File: config.mk
export PLATFORM = asap7
export DESIGN_NAME = iobuf_ctrl
export DESIGN_NICKNAME = d
export VERILOG_FILES = /design/src/rtl/iobuf_pkg.sv /design/src/rtl/iobuf_sync2.sv /design/src/rtl/iobuf_ctrl.sv
export SDC_FILE = /design/constraint.sdc
export NUM_CORES = 1
export LEC_CHECK = 0
export CAP_MARGIN = 0
export CORE_UTILIZATION = 30
export CORNER = BC
export CTS_CLUSTER_SIZE = 28
export DETAILED_ROUTE_END_ITERATION = 6
export DONT_BUFFER_PORTS = 1
export MAX_ROUTING_LAYER = M5
export PLACE_DENSITY = 0.53
export SLEW_MARGIN = 20
export SYNTH_ARGS = -nofsm -noshare
export SYNTH_HDL_FRONTEND = slang
export SYNTH_SLANG_ARGS = --single-unit
File: constraint.sdc
# times in ps, capacitances in fF
create_clock -name clock -period 283 [get_ports clock]
set_clock_uncertainty 5 [all_clocks]
set_input_delay 28.3 -clock clock [delete_from_list [all_inputs] [get_ports clock]]
set_output_delay 28.3 -clock clock [all_outputs]
set_load 5 [all_outputs]
File: src/rtl/iobuf_pkg.sv
`default_nettype none
// ============================================================================
// Module      : iobuf_pkg
// Description : Shared encodings for the Bus Pirate IO buffer controller.
//               Holds the mode request encodings, the controller state
//               enumeration, and a helper that folds reserved modes onto HIZ.
// Revision    : 1.0 - initial release
// ============================================================================
package iobuf_pkg;

    localparam logic [1:0] IOBUF_MODE_HIZ  = 2'b00;
    localparam logic [1:0] IOBUF_MODE_PP   = 2'b01;
    localparam logic [1:0] IOBUF_MODE_OD   = 2'b10;
    localparam logic [1:0] IOBUF_MODE_RSVD = 2'b11;

    // Stable states: S_HIZ, S_PP, S_OD. Turnaround waits: S_DIR_ON, S_OE_OFF.
    typedef enum logic [2:0] {
        S_HIZ    = 3'd0,
        S_DIR_ON = 3'd1,
        S_PP     = 3'd2,
        S_OE_OFF = 3'd3,
        S_OD     = 3'd4
    } iobuf_state_t;

    // The reserved encoding behaves exactly like a HIZ request.
    function automatic logic [1:0] iobuf_norm_mode(input logic [1:0] i_mode);
        iobuf_norm_mode = (i_mode == IOBUF_MODE_RSVD) ? IOBUF_MODE_HIZ : i_mode;
    endfunction

endpackage
`default_nettype wire

File: src/rtl/iobuf_sync2.sv
`default_nettype none
// ============================================================================
// Module      : iobuf_sync2
// Description : Generic two-flop synchroniser with synchronous active-high
//               reset. Brings an asynchronous input into the clk domain with
//               two cycles of latency.
// Ports       : clk  - destination clock
//               rst  - synchronous active-high reset (flops clear to 0)
//               i_d  - asynchronous input
//               o_q  - synchronised output
// Revision    : 1.0 - initial release
// ============================================================================
module iobuf_sync2 #(
    parameter int WIDTH = 1
) (
    input  logic             clk,
    input  logic             rst,
    input  logic [WIDTH-1:0] i_d,
    output logic [WIDTH-1:0] o_q
);

    logic [WIDTH-1:0] r_meta;
    logic [WIDTH-1:0] r_sync;

    always_ff @(posedge clk) begin
        if (rst) begin
            r_meta <= '0;
            r_sync <= '0;
        end else begin
            r_meta <= i_d;
            r_sync <= r_meta;
        end
    end

    assign o_q = r_sync;

endmodule
`default_nettype wire

File: src/rtl/iobuf_ctrl.sv
`default_nettype none
// ============================================================================
// Module      : iobuf_ctrl
// Description : Per-pin sequencer for one Bus Pirate IO buffer
//               (74LVC1T45 direction, 74LVC1G07 open-drain, FPGA tristate).
//               Accepts HIZ / push-pull / open-drain mode requests and
//               enforces break-before-make turnaround so the FPGA pin never
//               drives while the level shifter points toward the FPGA.
// Ports       : clock, reset          - clock, synchronous active-high reset
//               mode_valid/mode       - mode request (00 HIZ,01 PP,10 OD,11=HIZ)
//               mode_ready, busy      - settled / transition in progress
//               cur_mode              - mode currently applied
//               dout                  - pin data (PP level, OD 0=low 1=release)
//               din_sync              - synchronised pin input
//               bufdir, bufod         - 74LVC1T45 DIR, 74LVC1G07 input
//               bufdat_tristate_*     - FPGA tristate pin oe/dout/din
// Revision    : 1.0 - initial release
// ============================================================================
module iobuf_ctrl
    import iobuf_pkg::*;
#(
    parameter int TURN_CYCLES = 4,
    parameter int CNT_W       = $clog2(TURN_CYCLES + 1)
) (
    input  logic       clock,
    input  logic       reset,
    input  logic       mode_valid,
    input  logic [1:0] mode,
    output logic       mode_ready,
    output logic [1:0] cur_mode,
    output logic       busy,
    input  logic       dout,
    output logic       din_sync,
    output logic       bufdir,
    output logic       bufod,
    output logic       bufdat_tristate_oe,
    output logic       bufdat_tristate_dout,
    input  logic       bufdat_tristate_din
);

    localparam logic [CNT_W-1:0] c_cnt_last = CNT_W'(TURN_CYCLES - 1);

    iobuf_state_t r_state;
    iobuf_state_t w_state_nxt;
    logic [CNT_W-1:0] r_cnt;
    logic [CNT_W-1:0] w_cnt_nxt;
    logic [1:0]   r_target;
    logic [1:0]   w_target_nxt;
    logic [1:0]   w_req;
    logic         w_accept;
    logic         w_cnt_done;
    logic [1:0]   w_cur_mode_nxt;
    logic         w_ready_nxt;

    logic         r_mode_ready;
    logic         r_busy;
    logic [1:0]   r_cur_mode;
    logic         r_bufdir;
    logic         r_bufod;
    logic         r_oe;
    logic         r_tri_dout;

    assign w_req      = iobuf_norm_mode(mode);
    assign w_accept   = mode_valid && r_mode_ready;
    assign w_cnt_done = (r_cnt == c_cnt_last);

    // ------------------------------------------------------------------
    // Next-state logic
    // ------------------------------------------------------------------
    always_comb begin
        w_state_nxt  = r_state;
        w_target_nxt = r_target;
        case (r_state)
            S_HIZ: begin
                if (w_accept) begin
                    w_target_nxt = w_req;
                    if (w_req == IOBUF_MODE_PP)      w_state_nxt = S_DIR_ON;
                    else if (w_req == IOBUF_MODE_OD) w_state_nxt = S_OD;
                end
            end
            S_DIR_ON: begin
                if (w_cnt_done) w_state_nxt = S_PP;
            end
            S_PP: begin
                if (w_accept) begin
                    w_target_nxt = w_req;
                    if (w_req != IOBUF_MODE_PP) w_state_nxt = S_OE_OFF;
                end
            end
            S_OE_OFF: begin
                if (w_cnt_done) begin
                    w_state_nxt = (r_target == IOBUF_MODE_OD) ? S_OD : S_HIZ;
                end
            end
            S_OD: begin
                if (w_accept) begin
                    w_target_nxt = w_req;
                    if (w_req == IOBUF_MODE_PP)       w_state_nxt = S_DIR_ON;
                    else if (w_req == IOBUF_MODE_HIZ) w_state_nxt = S_HIZ;
                end
            end
            default: w_state_nxt = S_HIZ;
        endcase
    end

    // Counter restarts on every state change so each wait state spans
    // exactly TURN_CYCLES cycles.
    always_comb begin
        w_cnt_nxt = '0;
        if ((w_state_nxt == r_state) &&
            ((r_state == S_DIR_ON) || (r_state == S_OE_OFF))) begin
            w_cnt_nxt = r_cnt + CNT_W'(1);
        end
    end

    // Status derived from the state being entered so all outputs are
    // registered and line up with the state register.
    always_comb begin
        w_cur_mode_nxt = r_cur_mode;
        w_ready_nxt    = 1'b0;
        case (w_state_nxt)
            S_HIZ: begin w_cur_mode_nxt = IOBUF_MODE_HIZ; w_ready_nxt = 1'b1; end
            S_PP:  begin w_cur_mode_nxt = IOBUF_MODE_PP;  w_ready_nxt = 1'b1; end
            S_OD:  begin w_cur_mode_nxt = IOBUF_MODE_OD;  w_ready_nxt = 1'b1; end
            default: begin
                w_cur_mode_nxt = r_cur_mode;
                w_ready_nxt    = 1'b0;
            end
        endcase
    end

    // ------------------------------------------------------------------
    // State and output registers
    // ------------------------------------------------------------------
    always_ff @(posedge clock) begin
        if (reset) begin
            r_state      <= S_HIZ;
            r_cnt        <= '0;
            r_target     <= IOBUF_MODE_HIZ;
            r_mode_ready <= 1'b1;
            r_busy       <= 1'b0;
            r_cur_mode   <= IOBUF_MODE_HIZ;
            r_bufdir     <= 1'b0;
            r_bufod      <= 1'b1;
            r_oe         <= 1'b0;
            r_tri_dout   <= 1'b0;
        end else begin
            r_state      <= w_state_nxt;
            r_cnt        <= w_cnt_nxt;
            r_target     <= w_target_nxt;
            r_mode_ready <= w_ready_nxt;
            r_busy       <= !w_ready_nxt;
            r_cur_mode   <= w_cur_mode_nxt;
            // Direction is toward the header in every state that may drive.
            r_bufdir     <= (w_state_nxt == S_DIR_ON) || (w_state_nxt == S_PP) ||
                            (w_state_nxt == S_OE_OFF);
            r_oe         <= (w_state_nxt == S_PP);
            r_bufod      <= (w_state_nxt == S_OD) ? dout : 1'b1;
            r_tri_dout   <= dout;
        end
    end

    iobuf_sync2 #(
        .WIDTH (1)
    ) u_din_sync (
        .clk (clock),
        .rst (reset),
        .i_d (bufdat_tristate_din),
        .o_q (din_sync)
    );

    assign mode_ready           = r_mode_ready;
    assign busy                 = r_busy;
    assign cur_mode             = r_cur_mode;
    assign bufdir               = r_bufdir;
    assign bufod                = r_bufod;
    assign bufdat_tristate_oe   = r_oe;
    assign bufdat_tristate_dout = r_tri_dout;

endmodule
`default_nettype wire

File: asap7_excerpts/config.mk
# Excerpt of asap7/config.mk
# A value set with ?= is a default, which the design's own settings replace.
export DONT_USE_CELLS          = *x1p*_ASAP7* *xp*_ASAP7*
export DONT_USE_CELLS          += SDF* ICG*
export IO_PLACER_H             ?= M4
export IO_PLACER_V             ?= M5
export PLACE_DENSITY ?= 0.60
export MIN_ROUTING_LAYER       ?= M2
export MIN_CLK_ROUTING_LAYER   ?= M4
export MAX_ROUTING_LAYER       ?= M7
File: asap7_excerpts/tech.lef
# Excerpt of asap7/lef/asap7_tech_1x_201209.lef
LAYER M1
  TYPE ROUTING ;
  DIRECTION VERTICAL ;
  PITCH 0.036 ;
  WIDTH 0.018 ;
END M1
LAYER M2
  TYPE ROUTING ;
  DIRECTION HORIZONTAL ;
  WIDTH 0.018 ;
  PITCH 0.045 0.036 ;
END M2
LAYER M3
  TYPE ROUTING ;
  DIRECTION VERTICAL ;
  PITCH 0.036 ;
  WIDTH 0.018 ;
END M3
LAYER M4
  TYPE ROUTING ;
  DIRECTION HORIZONTAL ;
  PITCH 0.048 ;
  WIDTH 0.024 ;
END M4
LAYER M5
  TYPE ROUTING ;
  DIRECTION VERTICAL ;
  PITCH 0.048 ;
  WIDTH 0.024 ;
END M5
LAYER M6
  TYPE ROUTING ;
  DIRECTION HORIZONTAL ;
  PITCH 0.064 ;
  WIDTH 0.032 ;
END M6
LAYER M7
  TYPE ROUTING ;
  DIRECTION VERTICAL ;
  PITCH 0.064 ;
  WIDTH 0.032 ;
  TYPE ROUTING ;
  DIRECTION VERTICAL ;
END M7
# Excerpt of asap7/lef/asap7sc7p5t_28_R_1x_220121a.lef
SITE asap7sc7p5t
  CLASS CORE ;
  SIZE 0.054 BY 0.270 ;
END asap7sc7p5t
File: asap7_excerpts/setRC.tcl
# Excerpt of asap7/setRC.tcl
# Resistance in kohm and capacitance in fF, per um of wire. Final timing uses extracted values instead.
set_layer_rc -layer M2 -resistance 4.62311E-02 -capacitance 1.84542E-01
set_layer_rc -layer M3 -resistance 3.63251E-02 -capacitance 1.53955E-01
set_layer_rc -layer M4 -resistance 2.03083E-02 -capacitance 1.89434E-01
set_layer_rc -layer M5 -resistance 1.93005E-02 -capacitance 1.71593E-01
set_layer_rc -layer M6 -resistance 1.18619E-02 -capacitance 1.76146E-01
set_layer_rc -layer M7 -resistance 1.25311E-02 -capacitance 1.47030E-01
set_wire_rc -signal -resistance 3.23151E-02 -capacitance 1.73323E-01
set_wire_rc -clock -resistance 5.13971E-02 -capacitance 1.44549E-01
File: asap7_excerpts/cells.lib
/* Parts of the Liberty data used for synthesis and timing (excerpt, values as in the source).
   Cells: for some kinds of gate, the type with the most instances after synthesis of run 1. Some
   cells of the worst setup path after layout of run 1 are included. Delay tables are given for some
   arcs of that path, cut to the rows and columns near its slews and loads. Of an arc's conditions,
   only those that set its delay on the path are kept. All files have the units and conditions of
   the first. Other cells, attributes and tables are omitted. */
/* asap7/lib/NLDM/asap7sc7p5t_AO_RVT_FF_nldm_211120.lib.gz */
library (asap7sc7p5t_AO_RVT_FF_nldm_211120) {
  delay_model : table_lookup;
  capacitive_load_unit (1,ff);
  leakage_power_unit : "1pW";
  time_unit : "1ps";
  voltage_unit : "1V";
  nom_temperature : 0;
  nom_voltage : 0.77;
  operating_conditions (PVT_0P77V_0C) {
    process : 1;
    temperature : 0;
    voltage : 0.77;
  }
  lu_table_template (delay_template_7x7_x1) {
    variable_1 : input_net_transition;
    variable_2 : total_output_net_capacitance;
  }
  cell (AOI221x1_ASAP7_75t_R) {
    area : 0.20412;
    pin (Y) {
      direction : output;
      function : "(!A1 * !B1 * !C) + (!A1 * !B2 * !C) + (!A2 * !B1 * !C) + (!A2 * !B2 * !C)";
      timing () {
        related_pin : "A2";
        timing_sense : negative_unate;
        timing_type : combinational;
        when : "(A1 * !B1 * !B2 * !C)";
        cell_fall (delay_template_7x7_x1) {
          index_1 ("5, 10, 20");
          index_2 ("0.72, 1.44, 2.88");
          values ( \
            "12.3155, 15.4108, 21.4009", \
            "13.2107, 16.335, 22.3587", \
            "15.1017, 18.2836, 24.2842" \
          );
        }
      }
    }
    pin (A1) {
      direction : input;
      capacitance : 0.975663;
      rise_capacitance : 0.958602;
      fall_capacitance : 0.975663;
    }
    pin (A2) {
      direction : input;
      capacitance : 0.929709;
      rise_capacitance : 0.919729;
      fall_capacitance : 0.929709;
    }
    pin (B1) {
      direction : input;
      capacitance : 0.978058;
      rise_capacitance : 0.962469;
      fall_capacitance : 0.978058;
    }
    pin (B2) {
      direction : input;
      capacitance : 0.937198;
      rise_capacitance : 0.927948;
      fall_capacitance : 0.937198;
    }
    pin (C) {
      direction : input;
      capacitance : 0.953341;
      rise_capacitance : 0.953341;
      fall_capacitance : 0.952166;
    }
  }
}
/* asap7/lib/NLDM/asap7sc7p5t_INVBUF_RVT_FF_nldm_220122.lib.gz */
library (asap7sc7p5t_INVBUF_RVT_FF_nldm_211120) {
  lu_table_template (delay_template_7x7_x1) {
    variable_1 : input_net_transition;
    variable_2 : total_output_net_capacitance;
  }
  cell (INVx1_ASAP7_75t_R) {
    area : 0.04374;
    leakage_power () {
      value : 32.6162;
    }
    pin (Y) {
      direction : output;
      function : "!A";
    }
    pin (A) {
      direction : input;
      capacitance : 0.683716;
      rise_capacitance : 0.683678;
      fall_capacitance : 0.683716;
    }
  }
  cell (INVx2_ASAP7_75t_R) {
    area : 0.05832;
    pin (Y) {
      direction : output;
      function : "!A";
      timing () {
        related_pin : "A";
        timing_sense : negative_unate;
        timing_type : combinational;
        cell_rise (delay_template_7x7_x1) {
          index_1 ("20, 40, 80");
          index_2 ("5.76, 11.52");
          values ( \
            "15.8389, 23.4689", \
            "21.1601, 30.3434", \
            "28.4331, 40.8575" \
          );
        }
      }
    }
    pin (A) {
      direction : input;
      capacitance : 1.32045;
      rise_capacitance : 1.31949;
      fall_capacitance : 1.32045;
    }
  }
}
/* asap7/lib/NLDM/asap7sc7p5t_OA_RVT_FF_nldm_211120.lib.gz */
library (asap7sc7p5t_OA_RVT_FF_nldm_211120) {
  cell (OA21x2_ASAP7_75t_R) {
    area : 0.10206;
    leakage_power () {
      value : 118.393;
    }
    pin (Y) {
      direction : output;
      function : "(A1 * B) + (A2 * B)";
    }
    pin (A1) {
      direction : input;
      capacitance : 0.618357;
      rise_capacitance : 0.61012;
      fall_capacitance : 0.618357;
    }
    pin (A2) {
      direction : input;
      capacitance : 0.64849;
      rise_capacitance : 0.64849;
      fall_capacitance : 0.648421;
    }
    pin (B) {
      direction : input;
      capacitance : 0.636321;
      rise_capacitance : 0.636321;
      fall_capacitance : 0.629252;
    }
  }
}
/* asap7/lib/NLDM/asap7sc7p5t_SIMPLE_RVT_FF_nldm_211120.lib.gz */
library (asap7sc7p5t_SIMPLE_RVT_FF_nldm_250407) {
  lu_table_template (delay_template_7x7) {
    variable_1 : input_net_transition;
    variable_2 : total_output_net_capacitance;
  }
  cell (AND2x4_ASAP7_75t_R) {
    area : 0.1458;
    pin (Y) {
      direction : output;
      function : "(A * B)";
      timing () {
        related_pin : "B";
        timing_sense : positive_unate;
        timing_type : combinational;
        cell_rise (delay_template_7x7) {
          index_1 ("20, 40, 80");
          index_2 ("2.88, 5.76");
          values ( \
            "18.0845, 20.5913", \
            "21.4356, 23.9774", \
            "25.8018, 28.368" \
          );
        }
      }
    }
    pin (A) {
      direction : input;
      capacitance : 1.12829;
      rise_capacitance : 1.12829;
      fall_capacitance : 1.10568;
    }
    pin (B) {
      direction : input;
      capacitance : 1.0873;
      rise_capacitance : 1.08537;
      fall_capacitance : 1.0873;
    }
  }
  cell (AND3x1_ASAP7_75t_R) {
    area : 0.08748;
    cell_leakage_power : 64.4823;
    leakage_power () {
      value : 64.4823;
    }
    pin (Y) {
      direction : output;
      function : "(A * B * C)";
    }
    pin (A) {
      direction : input;
      capacitance : 0.653322;
      rise_capacitance : 0.652422;
      fall_capacitance : 0.653322;
    }
    pin (B) {
      direction : input;
      capacitance : 0.612447;
      rise_capacitance : 0.612447;
      fall_capacitance : 0.601276;
    }
    pin (C) {
      direction : input;
      capacitance : 0.645417;
      rise_capacitance : 0.645417;
      fall_capacitance : 0.633478;
    }
  }
}
/* asap7/lib/NLDM/asap7sc7p5t_SEQ_RVT_FF_nldm_220123.lib */
library (asap7sc7p5t_SEQ_RVT_FF_nldm_220123) {
  lu_table_template (delay_template_7x7) {
    variable_1 : input_net_transition;
    variable_2 : total_output_net_capacitance;
  }
  cell (DFFHQNx1_ASAP7_75t_R) {
    area : 0.2916;
    leakage_power () {
      value : 150.698;
    }
    pin (QN) {
      direction : output;
      function : "IQN";
      timing () {
        related_pin : "CLK";
        timing_sense : non_unate;
        timing_type : rising_edge;
        cell_fall (delay_template_7x7) {
          index_1 ("20, 40");
          index_2 ("1.44, 2.88, 5.76, 11.52");
          values ( \
            "40.0331, 45.8049, 54.6668, 69.46", \
            "43.9543, 49.7248, 58.5865, 73.3693" \
          );
        }
      }
    }
    pin (CLK) {
      direction : input;
      capacitance : 0.52201;
      rise_capacitance : 0.517449;
      fall_capacitance : 0.52201;
    }
    pin (D) {
      direction : input;
      capacitance : 0.62135;
      rise_capacitance : 0.62135;
      fall_capacitance : 0.619256;
    }
    ff (IQN,IQNN) {
      clocked_on : "CLK";
      next_state : "!D";
    }
  }
}
The excerpt's cells in the synthesized netlist of run 1.
Cells by type: DFFHQNx1 (number 17, area of all instances 4.957 sq um); INVx1 (number 15, area of all instances 0.656 sq um); AND3x1 (number 6, area of all instances 0.525 sq um); OA21x2 (number 3, area of all instances 0.306 sq um); AND2x4 (number 2, area of all instances 0.292 sq um); INVx2 (number 2, area of all instances 0.117 sq um); AOI221x1 (number 1, area of all instances 0.204 sq um); types not in the excerpt (18) (number 29, area of all instances 3.295 sq um); total (number 75, area of all instances 10.352 sq um).

Slew, load and delay along the final worst setup path of run 1. Loads are pin plus wire capacitance. Wire resistance can move a delay away from a plain table lookup.

Path kind: reg2reg. Launch clock arrival: 33.0 ps.

Arcs: DFFHQNx1 (pins CLK->QN, edge in and out rise->fall, input wire delay 0.0 ps, input transition 22.3 ps, fanout 4, load 4.03 fF, arc delay 49.7 ps, output arrival 82.7 ps); INVx2 (pins A->Y, edge in and out fall->rise, input wire delay 0.1 ps, input transition 31.3 ps, fanout 8, load 11.27 fF, arc delay 26.3 ps, output arrival 109.0 ps); AND2x4 (pins B->Y, edge in and out rise->rise, input wire delay 1.7 ps, input transition 40.7 ps, fanout 1, load 0.97 fF, arc delay 19.8 ps, output arrival 130.5 ps); AOI221x1 (pins A2->Y, edge in and out rise->fall, input wire delay 0.1 ps, input transition 6.4 ps, fanout 2, load 1.38 fF, arc delay 15.4 ps, output arrival 146.0 ps); OR2x2 (pins B->Y, edge in and out fall->fall, input wire delay 0.1 ps, input transition 23.4 ps, fanout 3, load 7.10 fF, arc delay 29.5 ps, output arrival 175.6 ps); INVx8 (pins A->Y, edge in and out fall->rise, input wire delay 0.6 ps, input transition 23.1 ps, fanout 3, load 2.60 fF, arc delay 7.3 ps, output arrival 183.5 ps); AO21x2 (pins A2->Y, edge in and out rise->rise, input wire delay 0.1 ps, input transition 8.2 ps, fanout 1, load 0.66 fF, arc delay 14.7 ps, output arrival 198.3 ps).

Data arrival time: 198.3 ps. Required time: 306.3 ps. Slack: 107.9 ps.

==> impl_metrics.csv, run 1 <==
group,metric,value,unit
placement,place_ws,104.0,ps
detailed_routing,m4_length,16,um
cts,post_cts.repair.setup_buffers,0,
power,peakVddDrop,7.311,mV
sta,setup_ws,107.9,ps
cells_and_area,fin_nets,92,
hold_path,min_from,"mode[1]",
cts,numCtsBuffers,3,
detailed_routing,wl_m3,60,um
die,coreArea,33.07,um2
detailed_routing,first_pass_iters,2,
die,start_util,31.31,%
detailed_routing,highest_layer,"M5",
critical_path,crit_arrival,198,ps
cells_and_area,fin_area,12.32,um2
sta,tns,0,ps
critical_path,critical_path_class,"reg2reg",
detailed_routing,vias_per_cell,4.794,
detailed_routing,route.antenna.remaining_nets,0,
sta,slew_headroom,86.82,%
cts,clock-sinks,17,
hold_path,hold_path_end,"r_target[1]$_SDFFE_PP0P_",
sta,hold_viol,0,
synth,synth_top_area_cell,"DFFHQNx1",
hold_path,min_path_cells,2,
critical_path,reg2reg_slack,108,ps
cells_and_area,drive_above_1_share,36.90,%
critical_path,critPathCaptureType,"flop",
placement,port-buffer-count,0,
critical_path,crit_fanout,8,
synth,yosys.area.top_type_share,47.89,%
global_route,first_global_vias,582,
die,rows,21,
placement,gp_congestion,0.5162,
sta,fin_crit_sh,61.86,%
synth,synth.yosys.seq_area_share,47.89,%
critical_path,r2r_cells,6,
synth,synthDistinctLibCells,25,
sta,worst_slew_pin_slew,42.17,ps
synth,ys_warn_count,1,
cts,clk_pin_slew_worst_paths,22,ps
sta,rsz0062_at_grt,"false",
detailed_routing,wl_m2,63,um
global_route,grt_max_degree,11,
die,die_area,62.00,um2
critical_path,slowest_stage,"DFFHQNx1",
placement,dpl-instance-area,11.43,um2
detailed_routing,vias,604,
synth,synth_area_leaders,"DFFHQNx1, INVx1, AND3x1",
critical_path,cp-start-kind,"flop",
cells_and_area,diodes,0,
detailed_routing,avgRoutedWirePerCell,1.206,um
synth,syn_avg_cell_area,0.1380,um2
run,drv_cap,0,
cts,clock_path_buffers,2,
critical_path,crit_chain,"INVx2, AND2x4, AOI221x1, OR2x2, INVx8, AO21x2",
synth,syn_inst,75,
cts,cts_hold_buf,5,
global_route,globalRouteTotalUtil,4.535,%
synth,synth_area,10.35,um2
critical_path,cpPeakStageDelay,50,ps
detailed_routing,dr.first_iter.drc_count,15,
synth,ys_seq_elements,17,
placement,dp_hpwl,120.7,um
cells_and_area,area_growth,19.01,%
cts,htree_levels,1,
sta,whs,1.739,ps
die,io_pins,16,
critical_path,crit_required,306,ps
power,power.density,15210,nW/um2
sta,final_max_slew_viol_count,0,
cts,clk_latency,33,ps
critical_path,reg2reg_from,"r_state[0]$_SDFF_PP0_",
sta,setup_violations,0,
cts,ctsResizeCount,0,
global_route,grt_pass1_wl,253,um
global_route,grt_overflow,0,
detailed_routing,drc_errors,0,
hold_path,hp-class,"in2reg",
cells_and_area,final_util,37.26,%
sta,fmax,5.712,GHz
power,leakage,7.439,nW
sta,timing.final.crit_period,175.1,ps
cts,cts_root_buf,"BUFx2",
cts,cts_tree,"done",
synth,synth_nets,82,
die,die_w,7.874,um
detailed_routing,drt_wl_total,152,um
die,die_y,7.874,um
critical_path,r2r-end,"cur_mode[0]$_SDFFE_PP0P_",
status,status,"complete, no violations",
cells in the mapped netlist, drive strengths merged:
cell type  number
OA21            3
AND3            6
OR2             3
INV            18
OR5             1
OA211           1
AND5            1
XOR2            1
OR3             1
NOR2            2
AOI221          1
AND4            1
XNOR2           1
AND2            6
OR4             3
DFFHQN         17
AO21            4
BUF             1
NAND2           3
OAI21           1
metal layers:
layer  track usage (%)  vias up
M7                   -        -
M6                   -        0
M5               1.873        0
M4               2.639       13
M3               5.638       30
M2               7.259      304
M1                   -      257
layout by cell type (no fill, tap or decap), drive strengths merged:
cell	Yosys	routed
OR4	3	3
INV	18	18
XNOR2	1	1
OR3	1	1
OA211	1	1
NAND2	3	3
AND2	6	6
AO21	4	4
AND5	1	1
OAI21	1	1
AOI221	1	1
AND3	6	6
OA21	3	3
AND4	1	1
OR2	3	3
OR5	1	1
DFFHQN	17	17
BUF	1	10
XOR2	1	1
NOR2	2	2
per-stage QoR:
stage	instances	total power, mW
floorplan	75	0.1212
CTS	125	0.1889
finish	126	0.1874
detailed placement	116	0.1221
global route	126	0.1929
global placement	116	0.1221
how the worst max path moves through the flow:
stage,from,to
floorplan,r_state[0]$_SDFF_PP0_,cur_mode[0]$_SDFFE_PP0P_
global placement,r_state[1]$_SDFF_PP0_,cur_mode[0]$_SDFFE_PP0P_
detailed placement,r_state[0]$_SDFF_PP0_,cur_mode[0]$_SDFFE_PP0P_
CTS,r_state[0]$_SDFF_PP0_,cur_mode[0]$_SDFFE_PP0P_
global route,r_state[0]$_SDFF_PP0_,cur_mode[0]$_SDFFE_PP0P_
finish,r_state[0]$_SDFF_PP0_,cur_mode[0]$_SDFFE_PP0P_
critical path: cells and delay by family, from the launching register on:
kind | cells | cell delay (ps)
DFF | 1 | 50
and+or+nand+nor | 2 | 49
buffers and inverters | 2 | 34
AOI/OAI and AO/OA | 2 | 30
report_power, final:
part	switching (mW)	internal, mW	total (mW)	leakage, nW
clock network	0.0290	0.0381	0.0671	0.359
registers	0.00319	0.0946	0.0978	2.70
logic	0.0122	0.0103	0.0225	4.38
total	0.0443	0.143	0.187	7.44
area by class of cell:
type                    instances  area (um2)
fillers                       165       20.75
flip-flops and latches         17       4.957
multi-input cells              39       4.330
well taps                      42       1.225
inverters                      18      0.9185
clock buffers                   4      0.4520
repair buffers                  6      0.4374
state kept, by name, summed over array words and instances, names as in the netlist, 2 cells and up:
register and flops:
r_cnt 3, r_state 3, cur_mode 2, r_target 2
kinds of logic (layout without fill, tap and decap cells):
logic type / Yosys count / in the layout / share of synthesized area [%]
flops: 17 / 17 / 47.89
buf+inv: 19 / 28 / 10.28
xor+xnor: 2 / 2 / 3.099
simple gates: 27 / 27 / 28.03
compound gates: 10 / 10 / 10.70
Power figures use the tool's default switching activity.
==> run 2, diff against run 1 <==
--- a/config.mk
+++ b/config.mk
@@ -12,7 +12,7 @@
 export DETAILED_ROUTE_END_ITERATION = 6
 export DONT_BUFFER_PORTS = 1
 export MAX_ROUTING_LAYER = M5
-export PLACE_DENSITY = 0.53
+export PLACE_DENSITY = 0.55
 export SLEW_MARGIN = 20
 export SYNTH_ARGS = -nofsm -noshare
 export SYNTH_HDL_FRONTEND = slang
==> constraint.sdc (replaced) <==
# times in ps, capacitances in fF
create_clock -name clock -period 160 [get_ports clock]
set_clock_uncertainty 5 [all_clocks]
set_input_delay 16 -clock clock [delete_from_list [all_inputs] [get_ports clock]]
set_output_delay 16 -clock clock [all_outputs]
set_load 5 [all_outputs]
==> impl_metrics.csv, run 2 (same netlist as run 1, synthesis figures left out) <==
group,metric,value,unit
global_route,grt_pass1_wl,278,um
placement,dpl.cell_count,128,
global_route,grt_max_degree,10,
critical_path,crit_required,182,ps
sta,tns,-7.815,ps
sta,timing.final.crit_period,164.1,ps
global_route,grt_overflow,0,
critical_path,critPathCaptureType,"flop",
cells_and_area,final_cells,143,
cells_and_area,final_cell_mix,"DFFHQNx1, INVx1, BUFx2",
hold_path,hold_path_end,"r_target[0]$_SDFFE_PP0P_",
critical_path,cpPeakStageDelay,45,ps
cells_and_area,diodes,0,
cells_and_area,area_growth,32.11,%
cts,clk_latency,32,ps
power,leakage,9.084,nW
cts,htree_levels,1,
detailed_routing,vias_per_cell,4.692,
detailed_routing,avgRoutedWirePerCell,1.189,um
die,die_w,7.874,um
critical_path,critical_path.top_delay_family,"flip-flops",
critical_path,crit_arrival,186,ps
cells_and_area,reg_top3,"r_cnt x3, r_state x3",
cells_and_area,final_util,41.36,%
cts,cts_root_buf,"BUFx2",
status,status,"finished, violations left",
sta,rsz0062_at_grt,"true",
sta,setup_ws,-4.095,ps
sta,hold_viol,0,
critical_path,crit_chain,"BUFx3, INVx4, AND2x4, AOI221x1, OR2x2, INVx8, AO21x2",
critical_path,crit_fanout,5,
critical_path,r2r_cells,7,
die,die_area,62.00,um2
critical_path,cp-start-kind,"flop",
detailed_routing,vias,671,
critical_path,critical_path_class,"reg2reg",
cells_and_area,nFillCells,176,
cts,numCtsBuffers,3,
detailed_routing,drt_wl_total,170,um
global_route,first_global_vias,666,
placement,gp_congestion,0.5571,
cells_and_area,drive_above_1_share,48.51,%
cts,cts_tree,"done",
hold_path,min_path_cells,3,
sta,final_max_slew_viol_count,0,
hold_path,min_from,"mode[0]",
placement,dp_hpwl,137,um
detailed_routing,route.antenna.remaining_nets,0,
power,power.density,22210,nW/um2
detailed_routing,first_pass_iters,2,
critical_path,reg2reg_slack,-4,ps
cells_and_area,layout_commonest_cell,"DFFHQNx1",
die,start_util,31.31,%
run,drv_cap,0,
sta,whs,2.233,ps
status,violations,"negative setup slack",
placement,port-buffer-count,0,
critical_path,critPathBufInv,3,
die,coreArea,33.07,um2
sta,setup_violations,2,
detailed_routing,drc_errors,0,
cts,post_cts.repair.setup_buffers,0,
cells_and_area,fin_nets,109,
sta,slew_headroom,87.82,%
cts,clk_pin_slew_worst_paths,21,ps
global_route,globalRouteTotalUtil,4.962,%
critical_path,slowest_stage,"DFFHQNx1",
cts,clock-sinks,17,
critical_path,r2r-end,"cur_mode[0]$_SDFFE_PP0P_",
cts,clock_path_buffers,2,
sta,fin_crit_sh,102.6,%
die,rows,21,
critical_path,reg2reg_from,"r_state[0]$_SDFF_PP0_",
sta,fmax,6.094,GHz
die,io_pins,16,
die,die_y,7.874,um
detailed_routing,dr.first_iter.drc_count,8,
hold_path,hp-class,"in2reg",
power,peakVddDrop,9.688,mV
sta,worst_slew_pin_slew,38.99,ps
[run 2: area by class of cell]
class,instances,area [um2],area share (%)
Clock buffer,4,0.2916,2.132
Inverter,18,0.9477,6.930
Timing Repair Buffer,23,1.910,13.97
Multi-Input combinational cell,39,4.345,31.77
Tap cell,42,1.225,8.955
Sequential cell,17,4.957,36.25
[run 2: stage by stage]
step / power (mW) / setup WS, ps / instance area, um2
5_1_grt: 0.3129 / -9.187 / 13.68
3_3_place_gp: 0.2215 / -8.653 / 12.51
2_1_floorplan: 0.2148 / -14.48 / 10.38
3_5_place_dp: 0.2215 / -8.852 / 12.51
4_1_cts: 0.3056 / -4.848 / 13.60
6_report: 0.3037 / -4.095 / 13.68
[run 2: how the worst max path moves through the flow]
stage	startpoint	endpoint	slack [ps]	cells past startpoint
6_report	r_state[0]$_SDFF_PP0_	cur_mode[0]$_SDFFE_PP0P_	-4	7
5_1_grt	r_state[0]$_SDFF_PP0_	cur_mode[0]$_SDFFE_PP0P_	-9	7
4_1_cts	r_state[0]$_SDFF_PP0_	cur_mode[0]$_SDFFE_PP0P_	-5	7
3_5_place_dp	r_state[0]$_SDFF_PP0_	cur_mode[0]$_SDFFE_PP0P_	-9	7
3_3_place_gp	r_state[1]$_SDFF_PP0_	cur_mode[0]$_SDFFE_PP0P_	-9	6
2_1_floorplan	r_state[0]$_SDFF_PP0_	cur_mode[0]$_SDFFE_PP0P_	-14	7
[run 2: what timing repair did]
item,CTS,global route
pin swaps,0,0
hold buffers,11,0
resized for setup,0,3
setup endpoints to repair,2,4
endpoints found under the hold margin,10,0
[run 2: metal layers]
| metal | wire, um | global-route usage [%] |
|---|---|---|
| M3 | 79 | 7.500 |
| M2 | 65 | 7.062 |
| M7 | 0 | - |
| M6 | 0 | - |
| M4 | 17 | 2.847 |
| M5 | 7 | 1.297 |
[run 2: worst register-to-register path: cells and delay by family (launching register included)]
kind / cells / stage delay, ps
flip-flops: 1 / 45
AND/OR/NAND/NOR: 2 / 43
buffers and inverters: 3 / 36
AO/OA/AOI/OAI: 2 / 30
[run 2: report_power, final]
group	internal (mW)	switching [mW]
Sequential	0.167	0.00441
Clock	0.0334	0.0479
Combinational	0.0253	0.0253
==> run 3, diff against run 2 <==
--- a/config.mk
+++ b/config.mk
@@ -6,13 +6,13 @@
 export NUM_CORES = 1
 export LEC_CHECK = 0
 export CAP_MARGIN = 0
-export CORE_UTILIZATION = 30
+export CORE_UTILIZATION = 53
 export CORNER = BC
 export CTS_CLUSTER_SIZE = 28
 export DETAILED_ROUTE_END_ITERATION = 6
 export DONT_BUFFER_PORTS = 1
 export MAX_ROUTING_LAYER = M5
-export PLACE_DENSITY = 0.55
+export PLACE_DENSITY = 0.8
 export SLEW_MARGIN = 20
 export SYNTH_ARGS = -nofsm -noshare
 export SYNTH_HDL_FRONTEND = slang
==> impl_metrics.csv, run 3 (same netlist as run 1, synthesis figures left out) <==
group,metric,value,unit
run,drv_cap,0,
sta,hold_viol,0,
die,rows,16,
placement,place_ws,-16.12,ps
cts,numCtsBuffers,3,
sta,tns,-12.73,ps
sta,timing.final.crit_period,167.3,ps
sta,fmax,5.978,GHz
critical_path,cp-start-kind,"flop",
power,p_clk_share,34.6,%
detailed_routing,wl_m2,60,um
cells_and_area,fin_area,13.72,um2
detailed_routing,drc_errors,0,
detailed_routing,highest_layer,"M5",
hold_path,hp-class,"in2reg",
critical_path,crit_arrival,188,ps
detailed_routing,avgRoutedWirePerCell,1.346,um
critical_path,crit_chain,"AND2x4, AND5x2, AOI221x1, OR2x2, INVx8, AO21x2",
sta,final_max_slew_viol_count,0,
die,start_util,54.78,%
global_route,globalRouteTotalUtil,7.823,%
detailed_routing,route.antenna.remaining_nets,0,
cts,htree_levels,1,
power,power_frac_seq,50.0,%
sta,whs,1.572,ps
cells_and_area,multi_input_area,4.345,um2
critical_path,startpoint,"r_state[0]$_SDFF_PP0_",
power,pwr-share-comb,15.4,%
status,violations,"negative setup slack",
power,p_switching,82.70,uW
detailed_routing,first_pass_iters,2,
critical_path,slowest_stage,"DFFHQNx2",
hold_path,min_path_cells,3,
detailed_routing,m4_length,14,um
sta,fin_crit_sh,104.5,%
cts,cts_root_buf,"BUFx2",
hold_path,min_from,"mode[0]",
critical_path,cpPeakStageDelay,51,ps
global_route,grt_pass1_wl,315,um
power,switching_share,24.00,%
status,status,"finished, violations left",
cells_and_area,fin_nets,112,
cells_and_area,reg_top3,"r_cnt x3, r_state x3",
placement,dpl-instance-area,12.22,um2
cells_and_area,regArea,4.972,um2
critical_path,critical_path_class,"reg2reg",
cells_and_area,area_growth,32.53,%
cells_and_area,drive_above_1_share,50.96,%
critical_path,crit_fanout,4,
power,internal_power,261.9,uW
cts,clk_pin_slew_worst_paths,22,ps
detailed_routing,wl_m3,96,um
power,leakage,9.360,nW
power,power.density,25110,nW/um2
detailed_routing,drt_wl_total,183,um
sta,rsz0062_at_grt,"true",
die,die_y,6.419,um
cells_and_area,nFillCells,92,
global_route,first_global_vias,771,
global_route,grt_max_degree,11,
die,die_area,41.20,um2
cells_and_area,final_cell_mix,"DFFHQNx1, BUFx2, INVx1",
sta,setup_ws,-7.272,ps
sta,setup_violations,2,
placement,port-buffer-count,0,
cts,clock_path_buffers,2,
power,peakVddDrop,7.029,mV
detailed_routing,vias_per_cell,5.250,
detailed_routing,dr.first_iter.drc_count,6,
critical_path,reg2reg_from,"r_state[0]$_SDFF_PP0_",
critical_path,critPathCaptureType,"flop",
cts,cts_tree,"done",
cells_and_area,diodes,0,
critical_path,crit_required,181,ps
placement,gp_congestion,0.5356,
placement,dp_hpwl,136.6,um
sta,slew_headroom,87.88,%
cts,clk_latency,33,ps
detailed_routing,vias,714,
sta,worst_slew_pin_slew,38.78,ps
die,coreArea,18.90,um2
cts,clock-sinks,17,
global_route,grt_overflow,0,
die,die_w,6.419,um
die,io_pins,16,
critical_path,r2r_cells,6,
==> run 3: cell count changes in the layout (fill, tap and decap cells not counted), sizes merged <==
cell / previous run / this run
BUF: 27 / 30
==> run 3: per-stage QoR <==
stage	utilization [%]	cells	power (mW)
floorplan	-	75	0.2148
global route	72.61	136	0.3517
finish	72.61	136	0.3446
detailed placement	64.66	118	0.2221
CTS	71.76	134	0.3436
global placement	64.66	118	0.2215
==> run 3: layout make-up <==
cell class / count / area share (%)
Multi-Input combinational cell: 39 / 31.67
Timing Repair Buffer: 26 / 15.20
Tap cell: 32 / 6.801
Sequential cell: 17 / 36.24
Clock buffer: 4 / 3.294
Inverter: 18 / 6.801
==> run 3: worst paths after layout <==
| path | end | slack [ps] |
|---|---|---|
| setup / recovery | cur_mode[0]$_SDFFE_PP0P_ | -7 |
| hold / removal | r_target[0]$_SDFFE_PP0P_ | 2 |
| setup reg to reg | cur_mode[0]$_SDFFE_PP0P_ | -7 |
| hold reg to reg | cur_mode[1]$_SDFFE_PP0P_ | 31 |
==> run 3: critical path: cells and delay by family, from the launching register on <==
kind | cells | cell delay (ps)
buf+inv | 1 | 7
compound gates | 2 | 28
flops | 1 | 51
simple gates | 3 | 68
==> run 3: routing by layer <==
metal	global-route usage [%]	vias to the layer above
M7	-	-
M4	2.727	17
M5	3.106	0
M1	-	297
M6	-	0
M3	13.50	37
M2	9.872	363
==> run 3: power by group through the flow <==
stage	Sequential (mW)	Clock [mW]	Combinational, mW
final	0.172	0.119	0.0529
after global routing	0.173	0.124	0.0548
after CTS	0.172	0.120	0.0510
after detailed placement	0.178	0	0.0437
after global placement	0.178	0	0.0431
after floorplan	0.179	0	0.0358
==> run 3: what timing repair did <==
item | 4_1_cts | 5_1_grt
gates resized for setup | 1 | 0
setup endpoints to repair | 3 | 5
pin swaps | 4 | 3
hold buffers | 12 | 1
setup buffers | 0 | 1
endpoints found under the hold margin | 10 | 1
